$ cat config.mk
export PLATFORM = ihp-sg13g2
export DESIGN_NAME = brownout_ctrl_flat
export DESIGN_NICKNAME = d
export VERILOG_FILES = /design/src/rtl/brownout_pkg.sv /design/src/rtl/brownout_ctrl_if.sv /design/src/rtl/brownout_filt.sv /design/src/rtl/brownout_ctrl.sv /design/src/flat_wrapper.sv
export SDC_FILE = /design/constraint.sdc
export NUM_CORES = 1
export LEC_CHECK = 0
export BUFFER_PORTS_ARGS = -buffer_cell sg13g2_buf_2
export CORE_MARGIN = 35
export CORE_UTILIZATION = 60
export CTS_CLUSTER_SIZE = 7
export DETAILED_ROUTE_END_ITERATION = 16
export PLACE_DENSITY = 0.8
export SLEW_MARGIN = 10
export SYNTH_ARGS = -nofsm -noshare
export SYNTH_HDL_FRONTEND = slang
export SYNTH_SLANG_ARGS = --single-unit
$ cat constraint.sdc
create_clock -name osc_ck -period 2.8 [get_ports osc_ck]
set_clock_uncertainty 0.15 [all_clocks]
set_input_delay 0 -clock osc_ck [delete_from_list [all_inputs] [get_ports osc_ck]]
set_output_delay 0 -clock osc_ck [all_outputs]
set_load 0.005 [all_outputs]
$ cat src/rtl/brownout_pkg.sv
// Shared types and helpers for the brownout digital sequencer.
package brownout_pkg;

  localparam int unsigned CODE_W = 3;
  localparam int unsigned DEC_W  = 8;

  typedef logic [CODE_W-1:0] code_t;
  typedef logic [DEC_W-1:0]  dec_t;

  typedef enum logic [2:0] {
    ST_OFF     = 3'd0,
    ST_SETTLE  = 3'd1,
    ST_ARMED   = 3'd2,
    ST_TRIPPED = 3'd3,
    ST_HOLD    = 3'd4
  } state_e;

  // 3-to-8 one-hot select for the resistor-string mux
  function automatic dec_t decode_code(input code_t i_code);
    dec_t v_dec;
    v_dec         = '0;
    v_dec[i_code] = 1'b1;
    return v_dec;
  endfunction

endpackage

$ cat src/rtl/brownout_ctrl_if.sv
// Register-bank / analog-macro side signals of the brownout sequencer.
interface brownout_ctrl_if;
  import brownout_pkg::*;

  logic  ena;
  code_t otrip;
  code_t vtrip;
  logic  dcomp;
  logic  vunder_raw;
  logic  ana_ena;
  dec_t  otrip_decoded;
  dec_t  vtrip_decoded;
  logic  brout_filt;
  logic  vunder;
  logic  ready;

  modport master (
    output ena, otrip, vtrip, dcomp, vunder_raw,
    input  ana_ena, otrip_decoded, vtrip_decoded, brout_filt, vunder, ready
  );

  modport slave (
    input  ena, otrip, vtrip, dcomp, vunder_raw,
    output ana_ena, otrip_decoded, vtrip_decoded, brout_filt, vunder, ready
  );
endinterface

$ cat src/rtl/brownout_filt.sv
// Two-flop synchronizer plus saturating counter of consecutive samples at a target level.
module brownout_filt #(
  parameter int unsigned FILT_CYCLES = 8,
  parameter int unsigned CNT_W       = 8
) (
  input  logic i_clk,
  input  logic i_rst_n,
  input  logic i_raw,
  input  logic i_target,
  input  logic i_clr,
  output logic o_sync,
  output logic o_done_c
);

  localparam logic [CNT_W-1:0] LP_LAST = CNT_W'(FILT_CYCLES - 1);

  logic             r_s1;
  logic             r_s2;
  logic [CNT_W-1:0] r_cnt;
  logic             w_match;

  assign w_match = (r_s2 == i_target);

  always_ff @(posedge i_clk or negedge i_rst_n) begin
    if (!i_rst_n) begin
      r_s1  <= 1'b0;
      r_s2  <= 1'b0;
      r_cnt <= '0;
    end else begin
      r_s1 <= i_raw;
      r_s2 <= r_s1;
      if (i_clr || !w_match) begin
        r_cnt <= '0;
      end else if (r_cnt != '1) begin
        r_cnt <= r_cnt + CNT_W'(1);
      end
    end
  end

  // Done on the sample that would complete FILT_CYCLES in a row
  assign o_done_c = !i_clr && w_match && (r_cnt >= LP_LAST);
  assign o_sync   = r_s2;

endmodule

$ cat src/rtl/brownout_ctrl.sv
// Brownout sequencer: analog enable/settle, trip-code decode, comparator filtering and hold.
module brownout_ctrl
  import brownout_pkg::*;
#(
  parameter int unsigned SETTLE_CYCLES = 64,
  parameter int unsigned FILT_CYCLES   = 8,
  parameter int unsigned HOLD_CYCLES   = 32,
  parameter int unsigned CNT_W         = 8
) (
  input  logic           osc_ck,
  input  logic           rstn,
  brownout_ctrl_if.slave io_bus
);

  localparam logic [CNT_W-1:0] LP_SETTLE_LAST = CNT_W'(SETTLE_CYCLES - 1);
  localparam logic [CNT_W-1:0] LP_HOLD_LAST   = CNT_W'(HOLD_CYCLES - 1);

  state_e           r_state;
  logic [CNT_W-1:0] r_cnt;
  code_t            r_otrip;
  code_t            r_vtrip;
  dec_t             r_otrip_dec;
  dec_t             r_vtrip_dec;
  logic             r_ana_ena;
  logic             r_brout;
  logic             r_vunder;
  logic             r_ready;

  logic w_filt_clr;
  logic w_d_target;
  logic w_d_sync;
  logic w_d_done;
  logic w_v_sync;
  logic w_v_done;
  logic w_code_chg;
  logic w_active;

  assign w_filt_clr = (r_state == ST_OFF) || (r_state == ST_SETTLE);
  assign w_active   = !w_filt_clr;
  // Once tripped, the brownout filter looks for the comparator releasing
  assign w_d_target = !((r_state == ST_TRIPPED) || (r_state == ST_HOLD));
  assign w_code_chg = (io_bus.otrip != r_otrip) || (io_bus.vtrip != r_vtrip);

  brownout_filt #(
    .FILT_CYCLES(FILT_CYCLES),
    .CNT_W      (CNT_W)
  ) u_dcomp_filt (
    .i_clk   (osc_ck),
    .i_rst_n (rstn),
    .i_raw   (io_bus.dcomp),
    .i_target(w_d_target),
    .i_clr   (w_filt_clr),
    .o_sync  (w_d_sync),
    .o_done_c(w_d_done)
  );

  brownout_filt #(
    .FILT_CYCLES(FILT_CYCLES),
    .CNT_W      (CNT_W)
  ) u_vunder_filt (
    .i_clk   (osc_ck),
    .i_rst_n (rstn),
    .i_raw   (io_bus.vunder_raw),
    .i_target(!r_vunder),
    .i_clr   (w_filt_clr),
    .o_sync  (w_v_sync),
    .o_done_c(w_v_done)
  );

  always_ff @(posedge osc_ck or negedge rstn) begin
    if (!rstn) begin
      r_state     <= ST_OFF;
      r_cnt       <= '0;
      r_otrip     <= '0;
      r_vtrip     <= '0;
      r_otrip_dec <= decode_code(CODE_W'(0));
      r_vtrip_dec <= decode_code(CODE_W'(0));
      r_ana_ena   <= 1'b0;
      r_brout     <= 1'b0;
      r_vunder    <= 1'b0;
      r_ready     <= 1'b0;
    end else if (!io_bus.ena) begin
      // Selects keep the last code so the resistor string stays defined
      r_state   <= ST_OFF;
      r_cnt     <= '0;
      r_ana_ena <= 1'b0;
      r_brout   <= 1'b0;
      r_vunder  <= 1'b0;
      r_ready   <= 1'b0;
    end else if ((r_state == ST_OFF) || w_code_chg) begin
      // Power-up or new code: recapture and re-settle; a held brownout flag survives
      r_state     <= ST_SETTLE;
      r_cnt       <= '0;
      r_otrip     <= io_bus.otrip;
      r_vtrip     <= io_bus.vtrip;
      r_otrip_dec <= decode_code(io_bus.otrip);
      r_vtrip_dec <= decode_code(io_bus.vtrip);
      r_ana_ena   <= 1'b1;
      r_brout     <= (r_state == ST_OFF) ? 1'b0 : r_brout;
      r_vunder    <= 1'b0;
      r_ready     <= 1'b0;
    end else begin
      case (r_state)
        ST_SETTLE: begin
          if (r_cnt == LP_SETTLE_LAST) begin
            r_state <= ST_ARMED;
            r_cnt   <= '0;
            r_brout <= 1'b0;
            r_ready <= 1'b1;
          end else if (r_cnt != '1) begin
            r_cnt <= r_cnt + CNT_W'(1);
          end
        end
        ST_ARMED: begin
          if (w_d_done) begin
            r_state <= ST_TRIPPED;
            r_brout <= 1'b1;
          end
        end
        ST_TRIPPED: begin
          if (w_d_done) begin
            r_state <= ST_HOLD;
            r_cnt   <= '0;
          end
        end
        ST_HOLD: begin
          if (w_d_sync) begin
            r_state <= ST_TRIPPED;
            r_cnt   <= '0;
          end else if (r_cnt == LP_HOLD_LAST) begin
            r_state <= ST_ARMED;
            r_cnt   <= '0;
            r_brout <= 1'b0;
          end else if (r_cnt != '1) begin
            r_cnt <= r_cnt + CNT_W'(1);
          end
        end
        default: begin
          r_state   <= ST_OFF;
          r_cnt     <= '0;
          r_ana_ena <= 1'b0;
          r_brout   <= 1'b0;
          r_ready   <= 1'b0;
        end
      endcase
      if (w_active && w_v_done) begin
        r_vunder <= w_v_sync;
      end
    end
  end

  assign io_bus.ana_ena       = r_ana_ena;
  assign io_bus.otrip_decoded = r_otrip_dec;
  assign io_bus.vtrip_decoded = r_vtrip_dec;
  assign io_bus.brout_filt    = r_brout;
  assign io_bus.vunder        = r_vunder;
  assign io_bus.ready         = r_ready;

endmodule

$ cat src/flat_wrapper.sv
// flat-port wrapper written by rule: the top's interface ports become plain ports
module brownout_ctrl_flat import brownout_pkg::*;
#(
  parameter int unsigned SETTLE_CYCLES = 64,
  parameter int unsigned FILT_CYCLES   = 8,
  parameter int unsigned HOLD_CYCLES   = 32,
  parameter int unsigned CNT_W         = 8
)
  (osc_ck, rstn, io_bus_ena, io_bus_otrip, io_bus_vtrip, io_bus_dcomp, io_bus_vunder_raw, io_bus_ana_ena, io_bus_otrip_decoded, io_bus_vtrip_decoded, io_bus_brout_filt, io_bus_vunder, io_bus_ready);
  brownout_ctrl_if io_bus_i ();
  input  logic osc_ck;
  input  logic rstn;
  input wire logic [$bits(io_bus_i.ena)-1:0] io_bus_ena;
  input wire logic [$bits(io_bus_i.otrip)-1:0] io_bus_otrip;
  input wire logic [$bits(io_bus_i.vtrip)-1:0] io_bus_vtrip;
  input wire logic [$bits(io_bus_i.dcomp)-1:0] io_bus_dcomp;
  input wire logic [$bits(io_bus_i.vunder_raw)-1:0] io_bus_vunder_raw;
  output wire logic [$bits(io_bus_i.ana_ena)-1:0] io_bus_ana_ena;
  output wire logic [$bits(io_bus_i.otrip_decoded)-1:0] io_bus_otrip_decoded;
  output wire logic [$bits(io_bus_i.vtrip_decoded)-1:0] io_bus_vtrip_decoded;
  output wire logic [$bits(io_bus_i.brout_filt)-1:0] io_bus_brout_filt;
  output wire logic [$bits(io_bus_i.vunder)-1:0] io_bus_vunder;
  output wire logic [$bits(io_bus_i.ready)-1:0] io_bus_ready;
  assign io_bus_i.ena = io_bus_ena;
  assign io_bus_i.otrip = io_bus_otrip;
  assign io_bus_i.vtrip = io_bus_vtrip;
  assign io_bus_i.dcomp = io_bus_dcomp;
  assign io_bus_i.vunder_raw = io_bus_vunder_raw;
  assign io_bus_ana_ena = io_bus_i.ana_ena;
  assign io_bus_otrip_decoded = io_bus_i.otrip_decoded;
  assign io_bus_vtrip_decoded = io_bus_i.vtrip_decoded;
  assign io_bus_brout_filt = io_bus_i.brout_filt;
  assign io_bus_vunder = io_bus_i.vunder;
  assign io_bus_ready = io_bus_i.ready;
  brownout_ctrl #(.SETTLE_CYCLES(SETTLE_CYCLES), .FILT_CYCLES(FILT_CYCLES), .HOLD_CYCLES(HOLD_CYCLES), .CNT_W(CNT_W)) u_core (.osc_ck(osc_ck), .rstn(rstn), .io_bus(io_bus_i));
endmodule
**Word level (Yosys, flattened, before mapping)**

Index checks and enable logic that the tools add are counted.

- Logic and storage cells: 120
- Output and inout port bits: 20
- Input bits: 11
- Bits in registers: 57

- Add/sub/neg operators: 3
- Mux-type cells: 42
- Equal/unequal tests: 25
- Order comparisons: 6
- Reduce and logical (&&, ||, !) cells: 28

Operators by type and width:

| cell | number |
|---|---|
| $mux 8 | 11 |
| $pmux 8 s4 | 1 |
| $add 8x1->8 const B | 3 |
| $ne 8x8->1 const B | 3 |
| $mux 3 | 7 |
| $mux 1 | 18 |
| $ge 8x3->1 const B | 2 |
| $ne 4x4->1 const B | 4 |
| $ne 3x2->1 const B | 4 |
| $pmux 3 s4 | 1 |
| $eq 8x5->1 const B | 1 |
| $eq 8x6->1 const B | 1 |
| $lt 3x4->1 const B | 2 |
| $logic_and 1x1->1 | 7 |
| $demux 1 s3 | 2 |
| $eq 3x2->1 const B | 2 |
| $ge 3x1->1 const B | 2 |
| $logic_or 1x1->1 | 6 |
| $ne 3x3->1 | 2 |
| $reduce_and 2->1 | 3 |
| $reduce_and 6->1 | 1 |
| $logic_not 1->1 | 5 |
| $ne 5x5->1 const B | 1 |
| $ne 4x3->1 const B | 1 |
| 12 further kinds | 14 |

**Logic depth before layout (Yosys ltp)**

Gate-level depths: netlist of the first run.

- Depth after elaboration: 10
- Mapped depth: 9
- Depth with buffers taken out: 6

**By module**

A second synthesis of the first run with hierarchy kept.

- Cell total of the unflattened synthesis: 322
- Area total of the unflattened synthesis: 5433.9 µm²

By module, submodules not included:

| module | area each (µm²) | cells an instance | seq. area each (µm²) | times used |
|---|---|---|---|---|
| brownout_ctrl | 3699.3 | 226 | 1812.6 | 1 |
| brownout_filt | 867.3 | 48 | 489.9 | 2 |

**Worst setup path before layout of the first run**

OpenSTA, ideal clock, no wires.

- Path kind: flip-flop to flip-flop
- From: register u_core.r_state[2]
- To: register u_core.r_cnt[1]
- Arrival time: 1.132 ns
- Clock period less this slack: 1.409 ns
- Required time: 2.523 ns
- Setup time: 0.127 ns
- Stages on the path, launching flop included: 9
- Slack: 1.391 ns
- Cell sequence: dfrbpq_1 -> buf_16 -> nand2b_2 -> mux2_1 -> a221oi_1 -> a21o_2 -> buf_8 -> nand2_2 -> a22oi_1

- Longest elaborated chain between the ends: 8
- Elaborated cells on any way between the ends: 19
- Classes of those cells: 7 x eq/ne; 3 x mux; 9 x reduce/logical

Ends and longest elaborated chain:

| what | line | source |
|---|---|---|
| start, declared | brownout_ctrl.sv:18 | `state_e r_state;` |
| start signal, assigned | brownout_ctrl.sv:72 | `r_state <= ST_OFF;` |
| start signal, assigned | brownout_ctrl.sv:84 | `r_state <= ST_OFF;` |
| start signal, assigned | brownout_ctrl.sv:92 | `r_state <= ST_SETTLE;` |
| $eq 3x2->1 or $eq 3x3->1 (tied branches) | brownout_ctrl.sv:41, brownout_ctrl.sv:103 |  |
| $logic_or 1x1->1 | brownout_ctrl.sv:41 | `assign w_d_target = !((r_state == ST_TRIPPED) \|\| (r_state == ST_HOLD));` |
| $logic_not 1->1 | brownout_ctrl.sv:41 |  |
| $eq 1x1->1 | brownout_filt.sv:22 | `assign w_match = (r_s2 == i_target);` |
| $logic_and 1x1->1 (2 in series) | brownout_filt.sv:41 | `assign o_done_c = !i_clr && w_match && (r_cnt >= LP_LAST);` |
| $ne 4x4->1 (no source line) | -- |  |
| $reduce_and 2->1 (no source line) | -- |  |
| end signal, assigned | brownout_ctrl.sv:111 | `r_cnt <= r_cnt + CNT_W'(1);` |
| end signal, assigned | brownout_ctrl.sv:135 | `r_cnt <= r_cnt + CNT_W'(1);` |
| end, declared | brownout_ctrl.sv:19 | `logic [CNT_W-1:0] r_cnt;` |

Parallel ways exist; a longest one is shown, timed or not.
A chain may end at the register's enable or synchronous reset.

**Worst setup path in the final report of the first run**

- From: register u_core.r_state[2]
- To: register u_core.r_cnt[2]

Same word-level chain as after synthesis.

==> results_dict.tcl, run 1 <==
set metrics [dict create \
    status "finished with violations" \
    violations "max-fanout violations" \
    cp.required_ps 2850 \
    seq_area_um2 2790 \
    die_area_um2 26900 \
    most-common-layout-cells "57 x dfrbpq_1, 30 x buf_2, 28 x inv_1" \
    taps 0 \
    antenna_found_initial 0 \
    crit_fanout 8 \
    yosys-top-cells-area "dfrbpq_1 53%, o21ai_1 4.1%, nand2_1 3.6%, nand3_1 3.4%, xor2_1 3.3%" \
    worstSetupPathType "flip-flop to flip-flop" \
    dr.pass1.iters 4 \
    cp.buffers_inverters 3 \
    netlist_area_um2 5290 \
    worst_slack_ps 927 \
    ys_seq_area_frac 0.528 \
    ios 31 \
    synth_fp_nets 314 \
    fin_crit_sh 0.669 \
    worstPathCellList "buf_1 > inv_1 > mux2_1 > a221oi_1 > a21o_2 > buf_1 > nand3_1 > a22oi_1" \
    final_common_cell "dfrbpq_1" \
    drive_gt1_frac 0.160 \
    clk_latency_ps 330 \
    initial_core_util 0.623 \
    yosys.area.top_type "dfrbpq_1" \
    io_buffers 30 \
    area_growth_pct 16.4 \
    postCtsSetupBuffers 0 \
    cp-start-kind "flip-flop" \
    cts-resized-gates 0 \
    cts_tree "done" \
    grt_use_total 0.0496 \
    end_kind "flip-flop" \
    max_freq_mhz 534 \
    grt_setup_unrepaired "no" \
    overflow 0 \
    syn_avg_cell_area_um2 17.4 \
    multi_input_area_um2 2140 \
    ir_worst_vdd_mv 3.67 \
    n_fill_cell 368 \
    postLayoutCoreUtil 0.725 \
    worstMarginPinSlew_ps 371 \
    slew_headroom 0.852 \
    die_h_um 164 \
    yosysWarnings 1 \
    cp_slowest_cell "a221oi_1" \
    final_area_um2 6150 \
    netlist_instances 303 \
    dpl-instance-area_um2 5460 \
    drt-total-wl_mm 9.27 \
    crit_top_cell "buf_1" \
    post_synth_num_cell_types 38 \
    cts_made_buffers 17 \
    first_global_vias 2349 \
    slowest_delay_ps 300 \
    grt_max_degree 17 \
    dp_hpwl_mm 6.64 \
    drtIter0Drc 128 \
    synth_top_area_share 0.528 \
    place.gp.congestion 0.499 \
    grt_pass1_wl_mm 14.7 \
    setup_viol 0 \
    period_minus_slack_ps 1870 \
    clk_pin_slew_ps 30 \
    ys.flop_type "dfrbpq_1" \
    cts_sinks 57 \
    clk_path_buf_depth 2 \
    diodes 0 \
    clock-root-buffer "buf_4" \
    die_w_um 164 \
    finalHoldViolations 0 \
    hold_class "input port to async pin" \
    pwr_density_cell_nw_per_um2 312 \
    r2r_setup_slack_ps 930 \
    pre_cts_slack_ps 1000 \
    timing.setup.tns_ps 0 \
    drt-wirelength-per-cell_um 24.7 \
    h-tree-depth 4 \
    drv_fanout 1 \
    maxCapViolCount 0 \
    path_delay_family "compound AO/OA/AOI/OAI gates" \
    slew_viol_final 0 \
    vias 2397 \
    p_leak_nw 186 \
    std_cell_rows 24 \
    core_um2 8490 \
    ys_ff_latch 57 \
    fin_nets 381 \
    cp.arrival_ps 1920 \
    hold_buffers 16 \
    drc 0 \
    ant_nets 0 \
    vias_per_cell 6.39 \
]
synth_stat cells (4+ instances only):
library cell / n
xor2_1: 12
nand4_1: 6
buf_2: 10
nor2b_1: 6
o21ai_1: 24
nor2_1: 19
a21o_1: 9
nor3_1: 5
mux2_1: 8
nand3_1: 20
nand3b_1: 4
nor4_1: 12
nand2_1: 26
a21oi_2: 4
a22oi_1: 7
a21oi_1: 19
inv_1: 21
dfrbpq_1: 57
final timing paths:
check,end,cells after the start,start
setup / recovery,u_core.r_cnt[2],8,u_core.r_state[2]
hold / removal,u_core.io_bus.otrip_decoded[1],2,rstn
setup reg to reg,u_core.r_cnt[2],8,u_core.r_state[2]
hold reg to reg,u_core.u_dcomp_filt.o_sync,0,u_core.u_dcomp_filt.r_s1
max in group asynchronous,u_core.r_cnt[0],5,rstn
min in group osc_ck,u_core.u_dcomp_filt.o_sync,0,u_core.u_dcomp_filt.r_s1
where the power goes:
part	total (mW)	internal, mW	switching [mW]
Clock	0.685	0.437	0.248
Sequential	1.14	1.13	0.0105
Combinational	0.0999	0.0472	0.0526
Total	1.92	1.61	0.311
per-layer routing:
layer   routed length [um]  GRT usage  vias up  part of all wire
Metal1                   -          -     1236                 -
Metal2                5030      0.126     1116              0.54
Metal4                 189          0        0             0.020
Metal3                4050     0.0779       45              0.44
Metal5                   0          0        -                 0
stage by stage:
| stage | power (mW) | hold slack (ps) | cells |
|---|---|---|---|
| finish | 1.92 | 42.7 | 375 |
| global route | 1.98 | 2.60 | 375 |
| CTS | 1.93 | 37.5 | 375 |
| detailed placement | 1.23 | -56.7 | 335 |
| global placement | 1.23 | -55.7 | 335 |
| floorplan | 1.20 | -118 | 303 |
flip-flops by register name, summed over array words and instances (netlist names), 3 cells and up:
register / cells
u_core.r_otrip: 3
u_core.r_cnt: 8
u_core.r_vtrip: 3
u_core.r_state: 3
u_core.u_vunder_filt.r_cnt: 8
u_core.io_bus.otrip_decoded: 8
u_core.io_bus.vtrip_decoded: 8
u_core.u_dcomp_filt.r_cnt: 8
worst reg2reg max path, stage by stage, from the launching register on:
cell	delay (ps)
dfrbpq_1	210
buf_1	150
inv_1	130
mux2_1	150
a221oi_1	300
a21o_2	240
buf_1	200
nand3_1	120
a22oi_1	90
cell type report:
cell class,instances,area share
clock buffer,17,0.0637
sequential,57,0.454
inverter,21,0.0186
timing repair buffer,66,0.110
multi-input combinational,207,0.348
clock inverter,7,0.00619
kinds of logic (layout without fill, tap and decap cells):
| logic type | count (synthesis) | count (layout) | synth area share |
|---|---|---|---|
| AO/OA/AOI/OAI | 65 | 65 | 0.126 |
| multiplexers | 8 | 8 | 0.0275 |
| XOR/XNOR | 14 | 14 | 0.0384 |
| buffers and inverters | 39 | 111 | 0.0673 |
| flip-flops | 57 | 57 | 0.528 |
| AND/OR/NAND/NOR | 120 | 120 | 0.212 |
No activity file was read; power rests on OpenSTA's default activity.
==> run 2: changes to the inputs <==
- CORE_UTILIZATION: 60 -> 53
- PLACE_DENSITY: 0.8 -> 0.75
- clock period: 2.8 -> 1.6 ns (I/O delays scaled with it)
==> run 2 against run 1 <==
Effect of this change: the flow still finishes with violations (max-fanout violations); sequential share of layout area is 1.1 points lower; critical endpoint is now u_core.r_cnt[6]; maximum frequency rose by 24%; first-iteration DRC count rose by 30%; via count grew 0.50%; routed wire length increased by 2.5%; worst hold slack improved by 1.4 ps; critical path type unchanged; critical path depth unchanged; final cell count up 5.1%; sequential cell count is the same.
==> results_dict.tcl, run 2 (same netlist as run 1, synthesis figures left out) <==
set metrics [dict create \
    path_delay_family "simple AND/OR/NAND/NOR gates" \
    cp_slowest_cell "nor3_2" \
    overflow 0 \
    cp.depth 8 \
    setup_viol 0 \
    cts_made_buffers 17 \
    pre_cts_slack_ps 129 \
    crit_top_cell "buf_1" \
    most-common-layout-cells "57 x dfrbpq_1, 36 x buf_1, 32 x buf_2" \
    clk_pin_slew_ps 30 \
    first_global_vias 2480 \
    clk_path_buf_depth 2 \
    regToRegStartpoint "u_core.r_state[2]" \
    dpl-instance-area_um2 5620 \
    reg2regPathDepth 8 \
    postLayoutCoreUtil 0.669 \
    area_growth_pct 19.4 \
    cp.required_ps 1650 \
    ir_worst_vdd_mv 7.21 \
    fin_crit_sh 0.941 \
    grt_use_total 0.0455 \
    h-tree-depth 4 \
    placed_cells 354 \
    worstMarginPinSlew_ps 401 \
    hp-start "u_core.u_dcomp_filt.r_s1" \
    period_minus_slack_ps 1510 \
    drv_fanout 1 \
    taps 0 \
    n_fill_cell 446 \
    cp-start-kind "flip-flop" \
    slew_viol_final 0 \
    crit_fanout 8 \
    max_freq_mhz 664 \
    ant_nets 0 \
    ios 31 \
    grt_max_degree 17 \
    vias_per_cell 6.11 \
    diodes 0 \
    cts_tree "done" \
    dr.pass1.iters 5 \
    std_cell_rows 25 \
    hold_depth 0 \
    fin_cells 394 \
    critPathLaunch "u_core.r_state[2]" \
    antenna_found_initial 0 \
    grt_setup_unrepaired "no" \
    cts_sinks 57 \
    timing.setup.tns_ps 0 \
    drtIter0Drc 166 \
    worstPathCellList "buf_1 > nor3_1 > nor2_1 > buf_1 > nand3_1 > nor3_2 > a21oi_1 > o21ai_1" \
    final_common_cell "dfrbpq_1" \
    worst_slack_ps 95.0 \
    place.gp.congestion 0.502 \
    cp.arrival_ps 1560 \
    hold_class "flip-flop to flip-flop" \
    end_kind "flip-flop" \
    initial_core_util 0.560 \
    violations "max-fanout violations" \
    drive_gt1_frac 0.160 \
    dp_hpwl_mm 7.06 \
    die_area_um2 28900 \
    slowest_delay_ps 260 \
    die_w_um 170 \
    slew_headroom 0.840 \
    p_leak_nw 234 \
    worstSetupPathType "flip-flop to flip-flop" \
    vias 2409 \
    cp.buffers_inverters 2 \
    clk_latency_ps 330 \
    grt_pass1_wl_mm 15.1 \
    final_area_um2 6310 \
    drt-total-wl_mm 9.50 \
    die_h_um 170 \
    drt-wirelength-per-cell_um 24.1 \
    finalHoldViolations 0 \
    clock-root-buffer "buf_4" \
    fin_nets 400 \
    maxCapViolCount 0 \
    status "finished with violations" \
    io_buffers 30 \
    pwr_density_cell_nw_per_um2 531 \
    core_um2 9430 \
    postCtsSetupBuffers 0 \
    drc 0 \
]
run 2: cell types whose count changed in the layout (fill, tap and decap cells not counted):
cell,change
buf_1,+16
buf_2,+2
buf_8,+1
run 2: layer usage:
layer   GRT usage  up-vias  wire [um]
Metal1          -     1278          -
Metal2      0.114     1091       5200
Metal3     0.0715       38       4110
Metal4   0.000614        2        178
Metal5          0        -         12
run 2: worst paths after layout:
path,slack [ps],endpoint
worst min register to register,40,u_core.u_dcomp_filt.o_sync
max in group asynchronous,720,u_core.u_dcomp_filt.r_cnt[6]
worst max-delay path,90,u_core.r_cnt[6]
worst min-delay path,40,u_core.u_dcomp_filt.o_sync
min in group asynchronous,130,u_core.io_bus.otrip_decoded[1]
worst max register to register,90,u_core.r_cnt[6]
run 2: cell type report:
| type | count | area (um^2) | share of cell area |
|---|---|---|---|
| timing repair buffer | 85 | 836 | 0.133 |
| clock buffer | 17 | 392 | 0.0621 |
| multi-input combinational | 207 | 2140 | 0.339 |
| sequential | 57 | 2790 | 0.442 |
| inverter | 21 | 114 | 0.0181 |
| clock inverter | 7 | 38.1 | 0.00604 |
run 2: power breakdown:
part / switching, mW / internal (mW) / total, mW
combinational: 0.0951 / 0.0894 / 0.185
sequential: 0.0191 / 1.97 / 1.99
clock: 0.412 / 0.764 / 1.18
run 2: what timing repair did:
action                                 CTS  global route
resized for setup                        0             0
hold buffers                            16             0
endpoints found under the hold margin   39             0
run 2: through the flow:
step,hold WS [ps],power [mW]
after global placement,-59.0,2.16
after CTS,47.3,3.37
final,44.2,3.35
after global routing,51.1,3.46
after floorplan,-118,2.09
after detailed placement,-58.5,2.17
==> run 3: changes to the inputs <==
- SYNTH_HIERARCHICAL: unset -> 1
==> run 3 against run 2 <==
Effect of this change: the flow still finishes with violations (max-fanout violations); sequential share of layout area decreased by 1.7 points; clock power increased by 7%; global-route usage increased by 0.13 points; highest routed layer is now Metal4; largest power group unchanged; critical path type unchanged; die area increased by 1.6%; critical endpoint is now u_core/r_cnt[5]; final cell count increased by 7.9%.
==> results_dict.tcl, run 3 <==
set metrics [dict create \
    grt_pass1_wl_mm 15.7 \
    cp.required_ps 1660 \
    h-tree-depth 4 \
    ys_seq_area_frac 0.514 \
    ys.flop_type "dfrbpq_1" \
    cp-start-kind "flip-flop" \
    status "finished with violations" \
    period_minus_slack_ps 1550 \
    ios 31 \
    slew_viol_final 0 \
    synth.most_common_cell "dfrbpq_1" \
    final_area_um2 6580 \
    worstSetupPathType "flip-flop to flip-flop" \
    vias 2661 \
    clock-root-buffer "buf_4" \
    antenna_found_initial 0 \
    violations "max-fanout violations" \
    seq_area_um2 2800 \
    vias_per_cell 6.26 \
    drive_gt1_frac 0.155 \
    p_leak_nw 248 \
    post_synth_num_cell_types 33 \
    clk_latency_ps 330 \
    place.gp.congestion 0.484 \
    fin_nets 423 \
    multi_input_area_um2 2340 \
    die_w_um 171 \
    io_buffers 30 \
    yosysWarnings 6 \
    drtIter0Drc 181 \
    end_kind "flip-flop" \
    cp.arrival_ps 1600 \
    synth_fp_nets 333 \
    cts_made_buffers 17 \
    grtUsagemetal3 0.0697 \
    grt.metal2_usage 0.123 \
    crit_fanout 8 \
    slew_headroom 0.873 \
    ys_ff_latch 57 \
    clk_path_buf_depth 2 \
    dp_hpwl_mm 7.25 \
    yosys.area.top_type "dfrbpq_1" \
    taps 0 \
    die_area_um2 29300 \
    grt_use_total 0.0467 \
    maxCapViolCount 0 \
    pwr_density_cell_nw_per_um2 519 \
    pre_cts_slack_ps 26.3 \
    synth_top_area_share 0.514 \
    syn_avg_cell_area_um2 16.9 \
    most-common-layout-cells "54 x dfrbpq_1, 44 x buf_1, 35 x buf_2" \
    grt_max_degree 17 \
    core_um2 9910 \
    initial_core_util 0.549 \
    final_common_cell "dfrbpq_1" \
    max_freq_mhz 646 \
    diodes 0 \
    synth_common_cells "57 x dfrbpq_1, 29 x a21oi_1, 23 x nand2_1" \
    yosys-top-cells-area "dfrbpq_1 51%, a21oi_1 4.8%, nand3_1 3.3%, nand2_1 3.1%, a21o_1 3.0%" \
    timing.setup.tns_ps 0 \
    overflow 0 \
    cts_sinks 57 \
    r2r_setup_slack_ps 50 \
    dpl-instance-area_um2 5800 \
    setup_viol 0 \
    die_h_um 171 \
    netlist_instances 322 \
    area_growth_pct 21.1 \
    drt-total-wl_mm 9.87 \
    clk_pin_slew_ps 30 \
    finalHoldViolations 0 \
    std_cell_rows 26 \
    globalRoutemetal4Util 0 \
    dr.pass1.iters 4 \
    worstMarginPinSlew_ps 319 \
    grt_busiest_layer "Metal2" \
    worst_slack_ps 52.0 \
    ir_worst_vdd_mv 11.5 \
    hold_class "flip-flop to flip-flop" \
    drc 0 \
    first_global_vias 2591 \
    n_fill_cell 484 \
    netlist_area_um2 5430 \
    fin_crit_sh 0.967 \
    drt-wirelength-per-cell_um 23.2 \
    drv_fanout 1 \
    cts_tree "done" \
    ant_nets 0 \
    postLayoutCoreUtil 0.664 \
]
[run 3: metal layers]
metal / routed length [um] / part of all wire / up-vias
Metal1: - / - / 1384
Metal2: 5590 / 0.57 / 1223
Metal3: 4100 / 0.42 / 54
Metal4: 181 / 0.018 / 0
Metal5: 0 / 0 / -
[run 3: area by class of cell]
| class | instances | area share |
|---|---|---|
| multi-input combinational | 229 | 0.355 |
| sequential | 57 | 0.425 |
| clock inverter | 7 | 0.00579 |
| inverter | 20 | 0.0165 |
| clock buffer | 25 | 0.0684 |
| timing repair buffer | 87 | 0.129 |
[run 3: what timing repair did]
item / 4_1_cts / 5_1_grt
setup buffers: 0 / 3
endpoints found under the hold margin: 45 / 0
hold buffers: 15 / 0
setup endpoints to repair: 0 / 9
resized for setup: 0 / 5
[run 3: critical path, stage by stage, from the launching register on]
cell      delay (ps)
dfrbpq_2         210
buf_2            110
buf_1            160
or2_1            110
nand3b_1         160
nor4_2           170
buf_2            170
nand4_1          120
nand3_1           70
[run 3: logic make-up after synthesis]
family          count (synthesis)  share of synthesized area
compound gates                 67                      0.124
mux                             7                     0.0237
simple gates                  147                      0.260
flops                          57                      0.514
xor+xnor                        8                     0.0214
buf+inv                        36                     0.0571
[run 3: final timing paths]
path / startpoint / end / cells after the start
max: u_core/r_state[0] / u_core/r_cnt[5] / 8
min: u_core/u_dcomp_filt/r_s1 / u_core/u_dcomp_filt/o_sync / 0
max reg2reg: u_core/r_state[0] / u_core/r_cnt[5] / 8
min reg2reg: u_core/u_dcomp_filt/r_s1 / u_core/u_dcomp_filt/o_sync / 0
max in group asynchronous: rstn / u_core/io_bus.vtrip_decoded[2] / 4
min in group asynchronous: rstn / u_core/u_vunder_filt/r_cnt[0] / 2
[run 3: power breakdown]
group / switching [mW] / total (mW) / internal, mW
Sequential: 0.0161 / 1.98 / 1.97
Clock: 0.437 / 1.26 / 0.821
Combinational: 0.0901 / 0.173 / 0.0827
Total: 0.543 / 3.41 / 2.87
[run 3: stage by stage]
| stage | std cells | hold slack [ps] | total power [mW] |
|---|---|---|---|
| 3_5_place_dp | 375 | -55.6 | 2.15 |
| 6_report | 425 | 48.3 | 3.41 |
| 3_3_place_gp | 375 | -58.0 | 2.15 |
| 5_1_grt | 425 | 50.4 | 3.52 |
| 4_1_cts | 422 | 49.3 | 3.44 |
| 2_1_floorplan | 322 | -118 | 2.09 |
